`config.mk`:
```
export PLATFORM = ihp-sg13g2
export DESIGN_NAME = trafficlight_ew
export DESIGN_NICKNAME = d
export VERILOG_FILES = /design/src/rtl/trafficlight_ew.sv
export SDC_FILE = /design/constraint.sdc
export NUM_CORES = 1
export LEC_CHECK = 0
export BUFFER_PORTS_ARGS = -buffer_cell sg13g2_buf_2
export CAP_MARGIN = 40
export CORE_MARGIN = 25
export CORE_UTILIZATION = 59
export CTS_CLUSTER_DIAMETER = 150
export CTS_CLUSTER_SIZE = 5
export DETAILED_ROUTE_END_ITERATION = 12
export HOLD_SLACK_MARGIN = 0.1
export PLACE_DENSITY = 0.76
export SETUP_SLACK_MARGIN = 0.3
export SYNTH_ARGS = -nofsm -noshare
export SYNTH_HDL_FRONTEND = slang
export SYNTH_SLANG_ARGS = --single-unit
```
`constraint.sdc`:
```
create_clock -name clk -period 1.21 [get_ports clk]
set_input_delay 0.121 -clock clk [delete_from_list [all_inputs] [get_ports clk]]
set_output_delay 0.121 -clock clk [all_outputs]
set_load 0.01 [all_outputs]
```
`src/rtl/trafficlight_ew.sv`:
```
// East-West traffic light: holds red while North-South runs, then left/green/yellow.
// Emergency forces all-red with a clearance interval; a sticky monitor flags go/go conflicts.
module trafficlight_ew #(
    parameter int LEFT_CYCLES   = 5,
    parameter int GREEN_CYCLES  = 10,
    parameter int YELLOW_CYCLES = 3,
    parameter int RED_CYCLES    = 18,
    parameter int CLEAR_CYCLES  = 1
) (
    input  logic       clk,
    input  logic       reset,
    input  logic       emergency,
    input  logic       ns_go,
    output logic [3:0] out,
    output logic       allstop,
    output logic       fault
);

    typedef enum logic [2:0] {
        S_RED,
        S_LEFT,
        S_GREEN,
        S_YELLOW,
        S_ALLSTOP,
        S_CLEAR
    } state_t;

    localparam logic [4:0] RED_LAST    = 5'(RED_CYCLES - 1);
    localparam logic [4:0] LEFT_LAST   = 5'(LEFT_CYCLES - 1);
    localparam logic [4:0] GREEN_LAST  = 5'(GREEN_CYCLES - 1);
    localparam logic [4:0] YELLOW_LAST = 5'(YELLOW_CYCLES - 1);
    localparam int         CLR_LAST_I  = (CLEAR_CYCLES > 0) ? CLEAR_CYCLES - 1 : 0;
    localparam logic [4:0] CLR_LAST    = 5'(CLR_LAST_I);
    localparam logic [3:0] O_RED       = 4'b0001;

    generate
        if (RED_CYCLES < 1 || LEFT_CYCLES < 1 || GREEN_CYCLES < 1 || YELLOW_CYCLES < 1)
            $error("trafficlight_ew: phase lengths must be at least 1");
    endgenerate

    state_t     state, saved_state;
    logic [4:0] count, saved_count, clr_count;

    function automatic logic [4:0] last_of(input state_t s);
        case (s)
            S_LEFT:   return LEFT_LAST;
            S_GREEN:  return GREEN_LAST;
            S_YELLOW: return YELLOW_LAST;
            default:  return RED_LAST;
        endcase
    endfunction

    function automatic state_t next_of(input state_t s);
        case (s)
            S_RED:   return S_LEFT;
            S_LEFT:  return S_GREEN;
            S_GREEN: return S_YELLOW;
            default: return S_RED;
        endcase
    endfunction

    function automatic logic [3:0] enc(input state_t s);
        case (s)
            S_LEFT:   return 4'b1001;
            S_GREEN:  return 4'b0100;
            S_YELLOW: return 4'b0010;
            default:  return O_RED;
        endcase
    endfunction

    always_ff @(posedge clk) begin
        if (reset) begin
            state       <= S_RED;
            count       <= '0;
            clr_count   <= '0;
            saved_state <= S_RED;
            saved_count <= '0;
            out         <= O_RED;
            allstop     <= 1'b0;
            fault       <= 1'b0;
        end else begin
            // Monitor looks at what is actually being displayed this cycle
            if ((out[3] | out[2]) & ns_go)
                fault <= 1'b1;

            case (state)
                S_RED, S_LEFT, S_GREEN, S_YELLOW: begin
                    if (emergency) begin
                        // Pre-wrap context is saved; the pending wrap is dropped
                        saved_state <= state;
                        saved_count <= count;
                        state       <= S_ALLSTOP;
                        out         <= O_RED;
                        allstop     <= 1'b1;
                    end else if (count == last_of(state)) begin
                        state <= next_of(state);
                        count <= '0;
                        out   <= enc(next_of(state));
                    end else begin
                        count <= count + 5'd1;
                    end
                end
                S_ALLSTOP: begin
                    if (!emergency) begin
                        if (CLEAR_CYCLES > 0) begin
                            state     <= S_CLEAR;
                            clr_count <= '0;
                        end else begin
                            state   <= saved_state;
                            count   <= saved_count;
                            out     <= enc(saved_state);
                            allstop <= 1'b0;
                        end
                    end
                end
                S_CLEAR: begin
                    if (emergency) begin
                        state <= S_ALLSTOP;
                    end else if (clr_count == CLR_LAST) begin
                        state   <= saved_state;
                        count   <= saved_count;
                        out     <= enc(saved_state);
                        allstop <= 1'b0;
                    end else begin
                        clr_count <= clr_count + 5'd1;
                    end
                end
                default: begin
                    state   <= S_RED;
                    count   <= '0;
                    out     <= O_RED;
                    allstop <= 1'b0;
                end
            endcase
        end
    end

endmodule

```
==> impl_metrics.toml, run 1 <==
[die]
floorplan.initialDensity_pct = 63.70
inserted_tap_cell_count = 0
die-area_um2 = 15060
io_pins = 10
placement_rows = 18
core_area_um2 = 4899
chipHeight_um = 122.7
die_width_um = 122.7

[worst_setup_path]
worst-endpoint-required_ns = 1.30
crit-reg2reg-capture = "state[0]"
timing.critical_path.to_type = "register"
cp-start-kind = "register"
worstSetupPathType = "register to register"
r2r_cells = 6
regToRegSetupSlack_ns = 0.04
timing.critical_path.fanout_max = 8
crit_arrival_ns = 1.26
worstReg2RegStart = "state[0]"

[job]
maxCapViolations = 0

[clocking]
cts.path.max_buffers = 2
cts.root.buffer_cell = "sg13g2_buf_4"
clk_pin_slew_ns = 0.05
clkLatencyLatePin_ns = 0.20
tritoncts_clock_tree = "done"
ctsHtreeMaxLevel = 2
cts.sink_count = 27
numCtsBuffers = 5

[route]
drt_iter0_drc = 200
dr.pass1.iters = 4
drt-total-wl_um = 6835
vias = 1885
drt_drc_violations_left = 0
detailroute.wirelength.metal4_um = 696
wl_per_cell_um = 23.09
wl_metal3_um = 2716
antenna_left = 0
metal2Wirelength_um = 3412
route.detailed.vias_per_inst = 6.368

[min_path]
hold_path_class = "input pin to register"
hold_start = "ns_go"
min_delay_worst_endpoint = "fault"
min_delay_path_depth = 3

[timing]
slew_violations = 0
grt_setup_unrepaired = "yes"
finalWorstPathRequiredPeriod_ns = 1.166
fin_skew_ns = 0.001375
final_hold_viol_count = 0
headroom_to_the_max_slew_limit_pct = 90.92
timing.final.crit_share_pct = 96.38
worst_hold_slack_ns = 0.1087
max_freq_mhz = 857.5
fanout_violations = 0
timing_worst_slew_pin_value_ns = 0.2278
finish_stage_setup_viols = 0

[synthesis]
synthDistinctLibCells = 32
synth.cells.most_frequent = "sg13g2_dfrbpq_1 (27), sg13g2_nand2_1 (25), sg13g2_nor2_1 (21)"
synth_seq_area_share_pct = 42.39
synth_top_flop_cell = "sg13g2_dfrbpq_1"
cell_with_the_most_instances_after_synthesis = "sg13g2_dfrbpq_1"
postSynthRegisterBits = 27
syn_avg_cell_area_um2 = 14.58
yosysTopAreaCellShare_pct = 42.39
netlist_instances = 214
yosys.area.top_type = "sg13g2_dfrbpq_1"
yosys_warnings = 1
synth.cell_area_um2 = 3121
synth_top_cells_by_area = "sg13g2_dfrbpq_1 (42%), sg13g2_nand2_1 (5.8%), sg13g2_a21oi_1 (4.9%), sg13g2_o21ai_1 (4.9%), sg13g2_nor2_1 (4.9%)"

[grt]
grt_antenna_before_repair = 0
grt_pass1_vias = 1720
gr-total-overflow = 0
grt_util_all_layers_pct = 5.752
grt_start_max_net_pins = 9
wire_length_of_the_first_global_routing_pass_um = 10300

[cells_and_area]
combined_area_of_the_multi_input_logic_cells_um2 = 1698
final_layout_size_suffix_gt1_share_pct = 20.95
layout.cells.non_filler = 296
syn2layout_area_growth_pct = 26.16
layout.nets = 299
fill_cells = 183
number_of_diodes_added_for_antenna_fixing = 0
sequential_cell_area_um2 = 1341

[power_and_ir_drop]
power.leakage_nw = 86.86
cellPowerDensity_nw_per_um2 = 480.0
max-vdd-ir-drop_uv = 8557

[placement]
dp_cell_count = 256
place_congestion = 0.4637
port-buffer-count = 9
dp.final_hpwl_um = 4539

[outcome]
status = "complete, no violations"
-- registers in the layout, summed over array words and instances, names as in the netlist --
signal       cells
allstop          1
clr_count        5
count            5
fault            1
out              4
saved_count      5
saved_state      3
state            3
-- how the worst max path moves through the flow --
stage,startpoint,endpoint,cells after the start
after floorplan,state[0],state[1],6
after global placement,state[1],state[0],5
after detailed placement,state[1],count[1],6
after CTS,state[0],out[3],5
after global routing,state[0],count[1],6
final,state[0],state[0],6
-- layout make-up --
cell class,count,share of cell area (%)
multi-input cells,164,43.13
flip-flops and latches,27,34.06
repair buffers,59,13.82
tie cells,27,4.977
clock buffers,7,2.212
inverters,11,1.659
clock inverters,1,0.1382
-- layout by cell type, fill, tap and decap left out, types with 4 or more instances in the layout --
master / netlist / final
sg13g2_tiehi: 1 / 27
sg13g2_nor2_1: 21 / 17
sg13g2_nor3_1: 9 / 5
sg13g2_inv_1: 10 / 9
sg13g2_dfrbpq_1: 27 / 17
sg13g2_a21oi_1: 17 / 16
sg13g2_mux2_1: 6 / 6
sg13g2_o21ai_1: 17 / 17
sg13g2_nor3_2: 0 / 4
sg13g2_a221oi_1: 5 / 5
sg13g2_or4_1: 5 / 5
sg13g2_buf_2: 4 / 19
sg13g2_nor2b_1: 10 / 9
sg13g2_a21o_1: 4 / 4
sg13g2_and2_1: 5 / 4
sg13g2_a22oi_1: 9 / 9
sg13g2_buf_4: 2 / 6
sg13g2_buf_8: 1 / 4
sg13g2_nand2_1: 25 / 25
sg13g2_nand3_1: 5 / 5
sg13g2_dfrbpq_2: 0 / 10
sg13g2_nor2_2: 0 / 4
sg13g2_buf_1: 4 / 36
-- metrics by stage --
stage	area (um2)	util (%)	setup WS, ns	setup TNS (ns)	power [mW]
6_report	3937	80.37	0.04376	0	1.890
3_5_place_dp	3440	70.22	0.01307	0	1.474
4_1_cts	3743	76.41	0.08217	0	1.857
3_3_place_gp	3440	70.22	0.09870	0	1.468
5_1_grt	3937	80.37	-0.01191	-0.01850	1.940
2_1_floorplan	3380	-	0.1404	0	1.426
-- cells by family (layout without fill, tap and decap cells) --
kind of cell              Yosys count  in the layout  synth area share, %
and+or+nand+nor                   104            104                30.24
AOI/OAI and AO/OA                  53             53                17.43
DFF                                27             27                42.39
buffers and inverters              22             78                5.756
muxes                               6              6                3.489
other                               1             27               0.2326
xor gates and xnor gates            1              1               0.4652
-- timing repair --
item                                    4_1_cts  5_1_grt
pin swaps                                    12       21
endpoints found under the setup margin       25       24
endpoints found under the hold margin         4        0
setup buffers                                14       17
hold buffers                                  1        0
gates resized for setup                      19       15
-- routing by layer --
layer | global-route usage, % | vias up | share of wire (%)
Metal2 | 14.86 | 858 | 50
Metal5 | 0 | - | 0.15
Metal4 | 0.5370 | 2 | 10
Metal1 | - | 913 | -
Metal3 | 8.412 | 112 | 40
-- power by group --
group          internal (mW)  switching (mW)  total (mW)
Combinational          0.112           0.149       0.260
Clock                  0.174           0.198       0.372
Sequential              1.24          0.0197        1.26
Total                   1.52           0.367        1.89
-- critical path: stages, from the launching register on --
cell             delay [ns]
sg13g2_dfrbpq_2        0.23
sg13g2_nor2b_2         0.11
sg13g2_or4_1           0.19
sg13g2_a21o_1          0.15
sg13g2_buf_8           0.10
sg13g2_or4_1           0.19
sg13g2_and3_1          0.08
Note: power is estimated with default switching activity, not from simulation.
==> inputs of run 2 (changes only) <==
CORE_UTILIZATION = 60   (was 59)
PLACE_DENSITY = 0.78   (was 0.76)
==> impl_metrics.toml, run 2 (same netlist as run 1, synthesis figures left out) <==
[outcome]
status = "complete, no violations"

[route]
route.detailed.vias_per_inst = 6.350
antenna_left = 0
vias = 1886
drt_drc_violations_left = 0
drt_iter0_drc = 165
wl_per_cell_um = 22.45
drt-total-wl_um = 6668
dr.pass1.iters = 4

[power_and_ir_drop]
p_total_mw = 1.878
power.leakage_nw = 83.18
cellPowerDensity_nw_per_um2 = 481.7
max-vdd-ir-drop_uv = 3660
power.internal_mw = 1.512
power.sequential.fraction_pct = 66.8
share_of_power_burned_in_the_clock_network_pct = 20.1
swShare_pct = 19.50
pwr-share-comb_pct = 13.1
p_sw_mw = 0.3663

[grt]
metal2_layer_usage_reported_by_global_route_pct = 16.67
grt_antenna_before_repair = 0
wire_length_of_the_first_global_routing_pass_um = 10550
groute.layer.metal4.usage_pct = 0.06435
grt.metal3_usage_pct = 9.414
gr-total-overflow = 0
grt_pass1_vias = 1768
grt.busiest_layer = "Metal2"
grt_util_all_layers_pct = 6.319
grt_start_max_net_pins = 9

[clocking]
cts.root.buffer_cell = "sg13g2_buf_4"
clkLatencyLatePin_ns = 0.20
cts.sink_count = 27
cts.path.max_buffers = 2
ctsHtreeMaxLevel = 2
numCtsBuffers = 5
clk_pin_slew_ns = 0.05
tritoncts_clock_tree = "done"

[timing]
fanout_violations = 0
headroom_to_the_max_slew_limit_pct = 90.70
slew_violations = 0
timing.final.crit_share_pct = 96.29
worst_hold_slack_ns = 0.1988
final_setup_slack_of_the_worst_path_ns = 0.04487
final.setup.tns_ns = 0
fin_skew_ns = 0.004810
final_hold_viol_count = 0
timing_worst_slew_pin_value_ns = 0.2332
finish_stage_setup_viols = 0
grt_setup_unrepaired = "yes"
max_freq_mhz = 858.3
finalWorstPathRequiredPeriod_ns = 1.165

[cells_and_area]
number_of_diodes_added_for_antenna_fixing = 0
final_core_util_pct = 80.13
final_cell_area_um2 = 3899
syn2layout_area_growth_pct = 24.94
commonest_cells_after_routing_fill_and_taps_aside = "sg13g2_buf_1 (33), sg13g2_tiehi (27), sg13g2_buf_2 (26), sg13g2_nand2_1 (25)"
final_layout_size_suffix_gt1_share_pct = 21.55
largestRegisters = "clr_count: 5 flops, count: 5 flops, saved_count: 5 flops"
layout.cells.non_filler = 297
mostFrequentLayoutCell = "sg13g2_buf_1"
layout.nets = 300

[placement]
pre_cts_slack_ns = 0.04476
dp_cell_count = 257
place_congestion = 0.4668
dp.final_hpwl_um = 4638
port-buffer-count = 9
placement.cell_area_um2 = 3446

[worst_setup_path]
r2r_cells = 5
crit-reg2reg-capture = "state[1]"
cp-start-kind = "register"
regToRegSetupSlack_ns = 0.04
crit_arrival_ns = 1.24
worstSetupPathType = "register to register"
timing.critical_path.to_type = "register"
timing.critical_path.fanout_max = 7
worst-endpoint-required_ns = 1.29
worstReg2RegStart = "state[0]"

[die]
io_pins = 10
chipHeight_um = 122.1
placement_rows = 18
inserted_tap_cell_count = 0
floorplan.initialDensity_pct = 64.13
core_area_um2 = 4866
die-area_um2 = 14910
die_width_um = 122.1

[min_path]
min_delay_worst_endpoint = "out[2]"
min_delay_path_depth = 3
hold_path_class = "input pin to register"
hold_start = "reset"

[job]
maxCapViolations = 0
[run 2: per-layer routing]
metal	vias to the layer above	routed length, um
Metal2	843	3333
Metal1	916	-
Metal5	-	0
Metal4	0	616
Metal3	127	2718
[run 2: worst max-delay path by stage]
stage / startpoint / to / slack (ns) / depth (start not counted)
after CTS: clr_count[3] / count[0] / 0.10 / 5
after detailed placement: state[1] / state[1] / 0.04 / 5
after global routing: clr_count[4] / state[1] / -0.002 / 7
after global placement: state[2] / state[0] / 0.07 / 6
after floorplan: state[0] / state[1] / 0.14 / 6
final: state[0] / state[1] / 0.04 / 5
[run 2: power by group through the flow]
| stage | Sequential, mW | Combinational [mW] | Clock, mW |
|---|---|---|---|
| 2_1_floorplan | 1.27 | 0.153 | 0 |
| 3_3_place_gp | 1.27 | 0.197 | 0 |
| 3_5_place_dp | 1.27 | 0.201 | 0 |
| 4_1_cts | 1.26 | 0.226 | 0.377 |
| 5_1_grt | 1.26 | 0.269 | 0.415 |
| 6_report | 1.26 | 0.245 | 0.378 |
[run 2: timing repair]
item,in CTS,in global routing
gates resized for setup,22,10
hold buffers,0,1
endpoints found under the setup margin,25,25
setup buffers,22,9
endpoints found under the hold margin,0,1
pin swaps,12,11
[run 2: layout make-up]
cell class / instances / area [um2]
timing repair buffer: 60 / 524.4
tie: 27 / 196.0
multi-input combinational: 164 / 1680
inverter: 11 / 65.32
sequential: 27 / 1341
clock inverter: 1 / 5.443
fill: 199 / 967.1
clock buffer: 7 / 87.09
[run 2: worst max-delay path, stage by stage, from the launching register on]
cell and delay [ns]:
sg13g2_dfrbpq_2 0.22, sg13g2_nor2b_2 0.10, sg13g2_or4_1 0.19, sg13g2_a21o_1 0.16, sg13g2_o21ai_1 0.18, sg13g2_mux2_1 0.21
==> inputs of run 3 (changes only) <==
CORE_UTILIZATION = 45   (was 60)
PLACE_DENSITY = 0.6   (was 0.78)
==> impl_metrics.toml, run 3 (same netlist as run 1, synthesis figures left out) <==
[outcome]
status = "complete, no violations"

[route]
dr.pass1.iters = 4
drt_drc_violations_left = 0
wl_per_cell_um = 21.55
vias = 1756
route.detailed.vias_per_inst = 5.932
antenna_left = 0
drt_iter0_drc = 126
drt-total-wl_um = 6379

[power_and_ir_drop]
power.leakage_nw = 178.2
max-vdd-ir-drop_uv = 5295
p_total_mw = 1.862
pwr-share-comb_pct = 13.1
swShare_pct = 18.88
power.sequential.fraction_pct = 67.5
power.internal_mw = 1.510
cellPowerDensity_nw_per_um2 = 474.6
share_of_power_burned_in_the_clock_network_pct = 19.4
p_sw_mw = 0.3514

[timing]
final_hold_viol_count = 0
fin_skew_ns = 0.003327
timing_worst_slew_pin_value_ns = 0.2580
timing.final.crit_share_pct = 92.05
slew_violations = 0
worst_hold_slack_ns = 0.1081
final_setup_slack_of_the_worst_path_ns = 0.09614
fanout_violations = 0
max_freq_mhz = 897.8
headroom_to_the_max_slew_limit_pct = 89.71
grt_setup_unrepaired = "yes"
finalWorstPathRequiredPeriod_ns = 1.114
finish_stage_setup_viols = 0
final.setup.tns_ns = 0

[worst_setup_path]
timing.critical_path.fanout_max = 6
timing.critical_path.to_type = "register"
worstSetupPathType = "register to register"
cp-start-kind = "register"
crit_arrival_ns = 1.20
worst-endpoint-required_ns = 1.30

[min_path]
hold_path_class = "input pin to register"

[cells_and_area]
largestRegisters = "clr_count: 5 flops, count: 5 flops, saved_count: 5 flops"
final_layout_size_suffix_gt1_share_pct = 19.93
syn2layout_area_growth_pct = 25.70
fill_cells = 375
mostFrequentLayoutCell = "sg13g2_buf_1"
number_of_diodes_added_for_antenna_fixing = 0
final_core_util_pct = 59.86
commonest_cells_after_routing_fill_and_taps_aside = "sg13g2_buf_1 (37), sg13g2_tiehi (27), sg13g2_nand2_1 (25), sg13g2_nor2_1 (18), sg13g2_dfrbpq_1 (18)"
layout.nets = 300

[grt]
gr-total-overflow = 0
grt_util_all_layers_pct = 4.948
grt_start_max_net_pins = 9
grt_antenna_before_repair = 0
wire_length_of_the_first_global_routing_pass_um = 10200
grt_pass1_vias = 1713

[clocking]
cts.path.max_buffers = 2
cts.root.buffer_cell = "sg13g2_buf_4"
cts.sink_count = 27
numCtsBuffers = 5
ctsHtreeMaxLevel = 2
tritoncts_clock_tree = "done"
clk_pin_slew_ns = 0.05
clkLatencyLatePin_ns = 0.20

[die]
floorplan.initialDensity_pct = 47.62
chipHeight_um = 133.3
die-area_um2 = 17760
die_width_um = 133.3
inserted_tap_cell_count = 0
placement_rows = 21
core_area_um2 = 6554
io_pins = 10

[job]
maxCapViolations = 0

[placement]
dp.final_hpwl_um = 4666
pre_cts_slack_ns = 0.04010
port-buffer-count = 9
place_congestion = 0.4805
==> run 3: changes by cell type in the layout (fill, tap and decap cells not counted), moves of 2 or more <==
| cell | change |
|---|---|
| sg13g2_buf_1 | +4 |
| sg13g2_buf_4 | +3 |
| sg13g2_buf_2 | -9 |
| sg13g2_buf_8 | +2 |
| sg13g2_a21oi_1 | +2 |
| sg13g2_a21oi_2 | -2 |
==> run 3: layer usage <==
layer	up-vias	GRT usage, %	routed length, um
Metal1	912	-	-
Metal2	772	12.71	3300
Metal3	72	7.660	2675
Metal4	0	0	403
Metal5	-	0	0
==> run 3: per-stage QoR <==
step	instances	instance area, um2
detailed placement	261	3493
global placement	261	3493
finish	296	3923
CTS	288	3832
global route	296	3923
floorplan	240	3380
==> run 3: timing repair <==
action / 4_1_cts / 5_1_grt
endpoints found under the setup margin: 26 / 26
hold buffers: 0 / 0
resized for setup: 20 / 6
setup buffers: 20 / 8
pin swaps: 17 / 10
==> run 3: area by class of cell <==
type,count,area [um2],share of cell area [%]
flip-flops and latches,27,1339,34.14
repair buffers,60,553.4,14.11
multi-input cells,164,1684,42.92
tie cells,27,196.0,4.995
inverters,11,65.32,1.665
clock inverters,1,5.443,0.1388
clock buffers,6,79.83,2.035
==> run 3: power groups by stage <==
| stage | clock network, mW | registers, mW | logic (mW) |
|---|---|---|---|
| after floorplan | 0 | 1.27 | 0.153 |
| after global placement | 0 | 1.27 | 0.204 |
| after detailed placement | 0 | 1.28 | 0.204 |
| after CTS | 0.372 | 1.26 | 0.231 |
| after global routing | 0.407 | 1.26 | 0.269 |
| final | 0.360 | 1.26 | 0.244 |
==> run 3: worst paths after layout <==
check                           startpoint        to  slack, ns  cells after the start
worst max register to register    state[0]  state[0]        0.1                      6
worst max-delay path              state[0]  state[0]        0.1                      6
worst min-delay path                 ns_go     fault       0.11                      3
worst min register to register       fault     fault       0.29                      2
==> run 3: worst max-delay path: stages (launching register included) <==
cell,delay [ns]
sg13g2_dfrbpq_2,0.21
sg13g2_nor2b_2,0.10
sg13g2_or4_1,0.18
sg13g2_a21o_2,0.17
sg13g2_buf_1,0.09
sg13g2_or4_1,0.16
sg13g2_and3_1,0.09
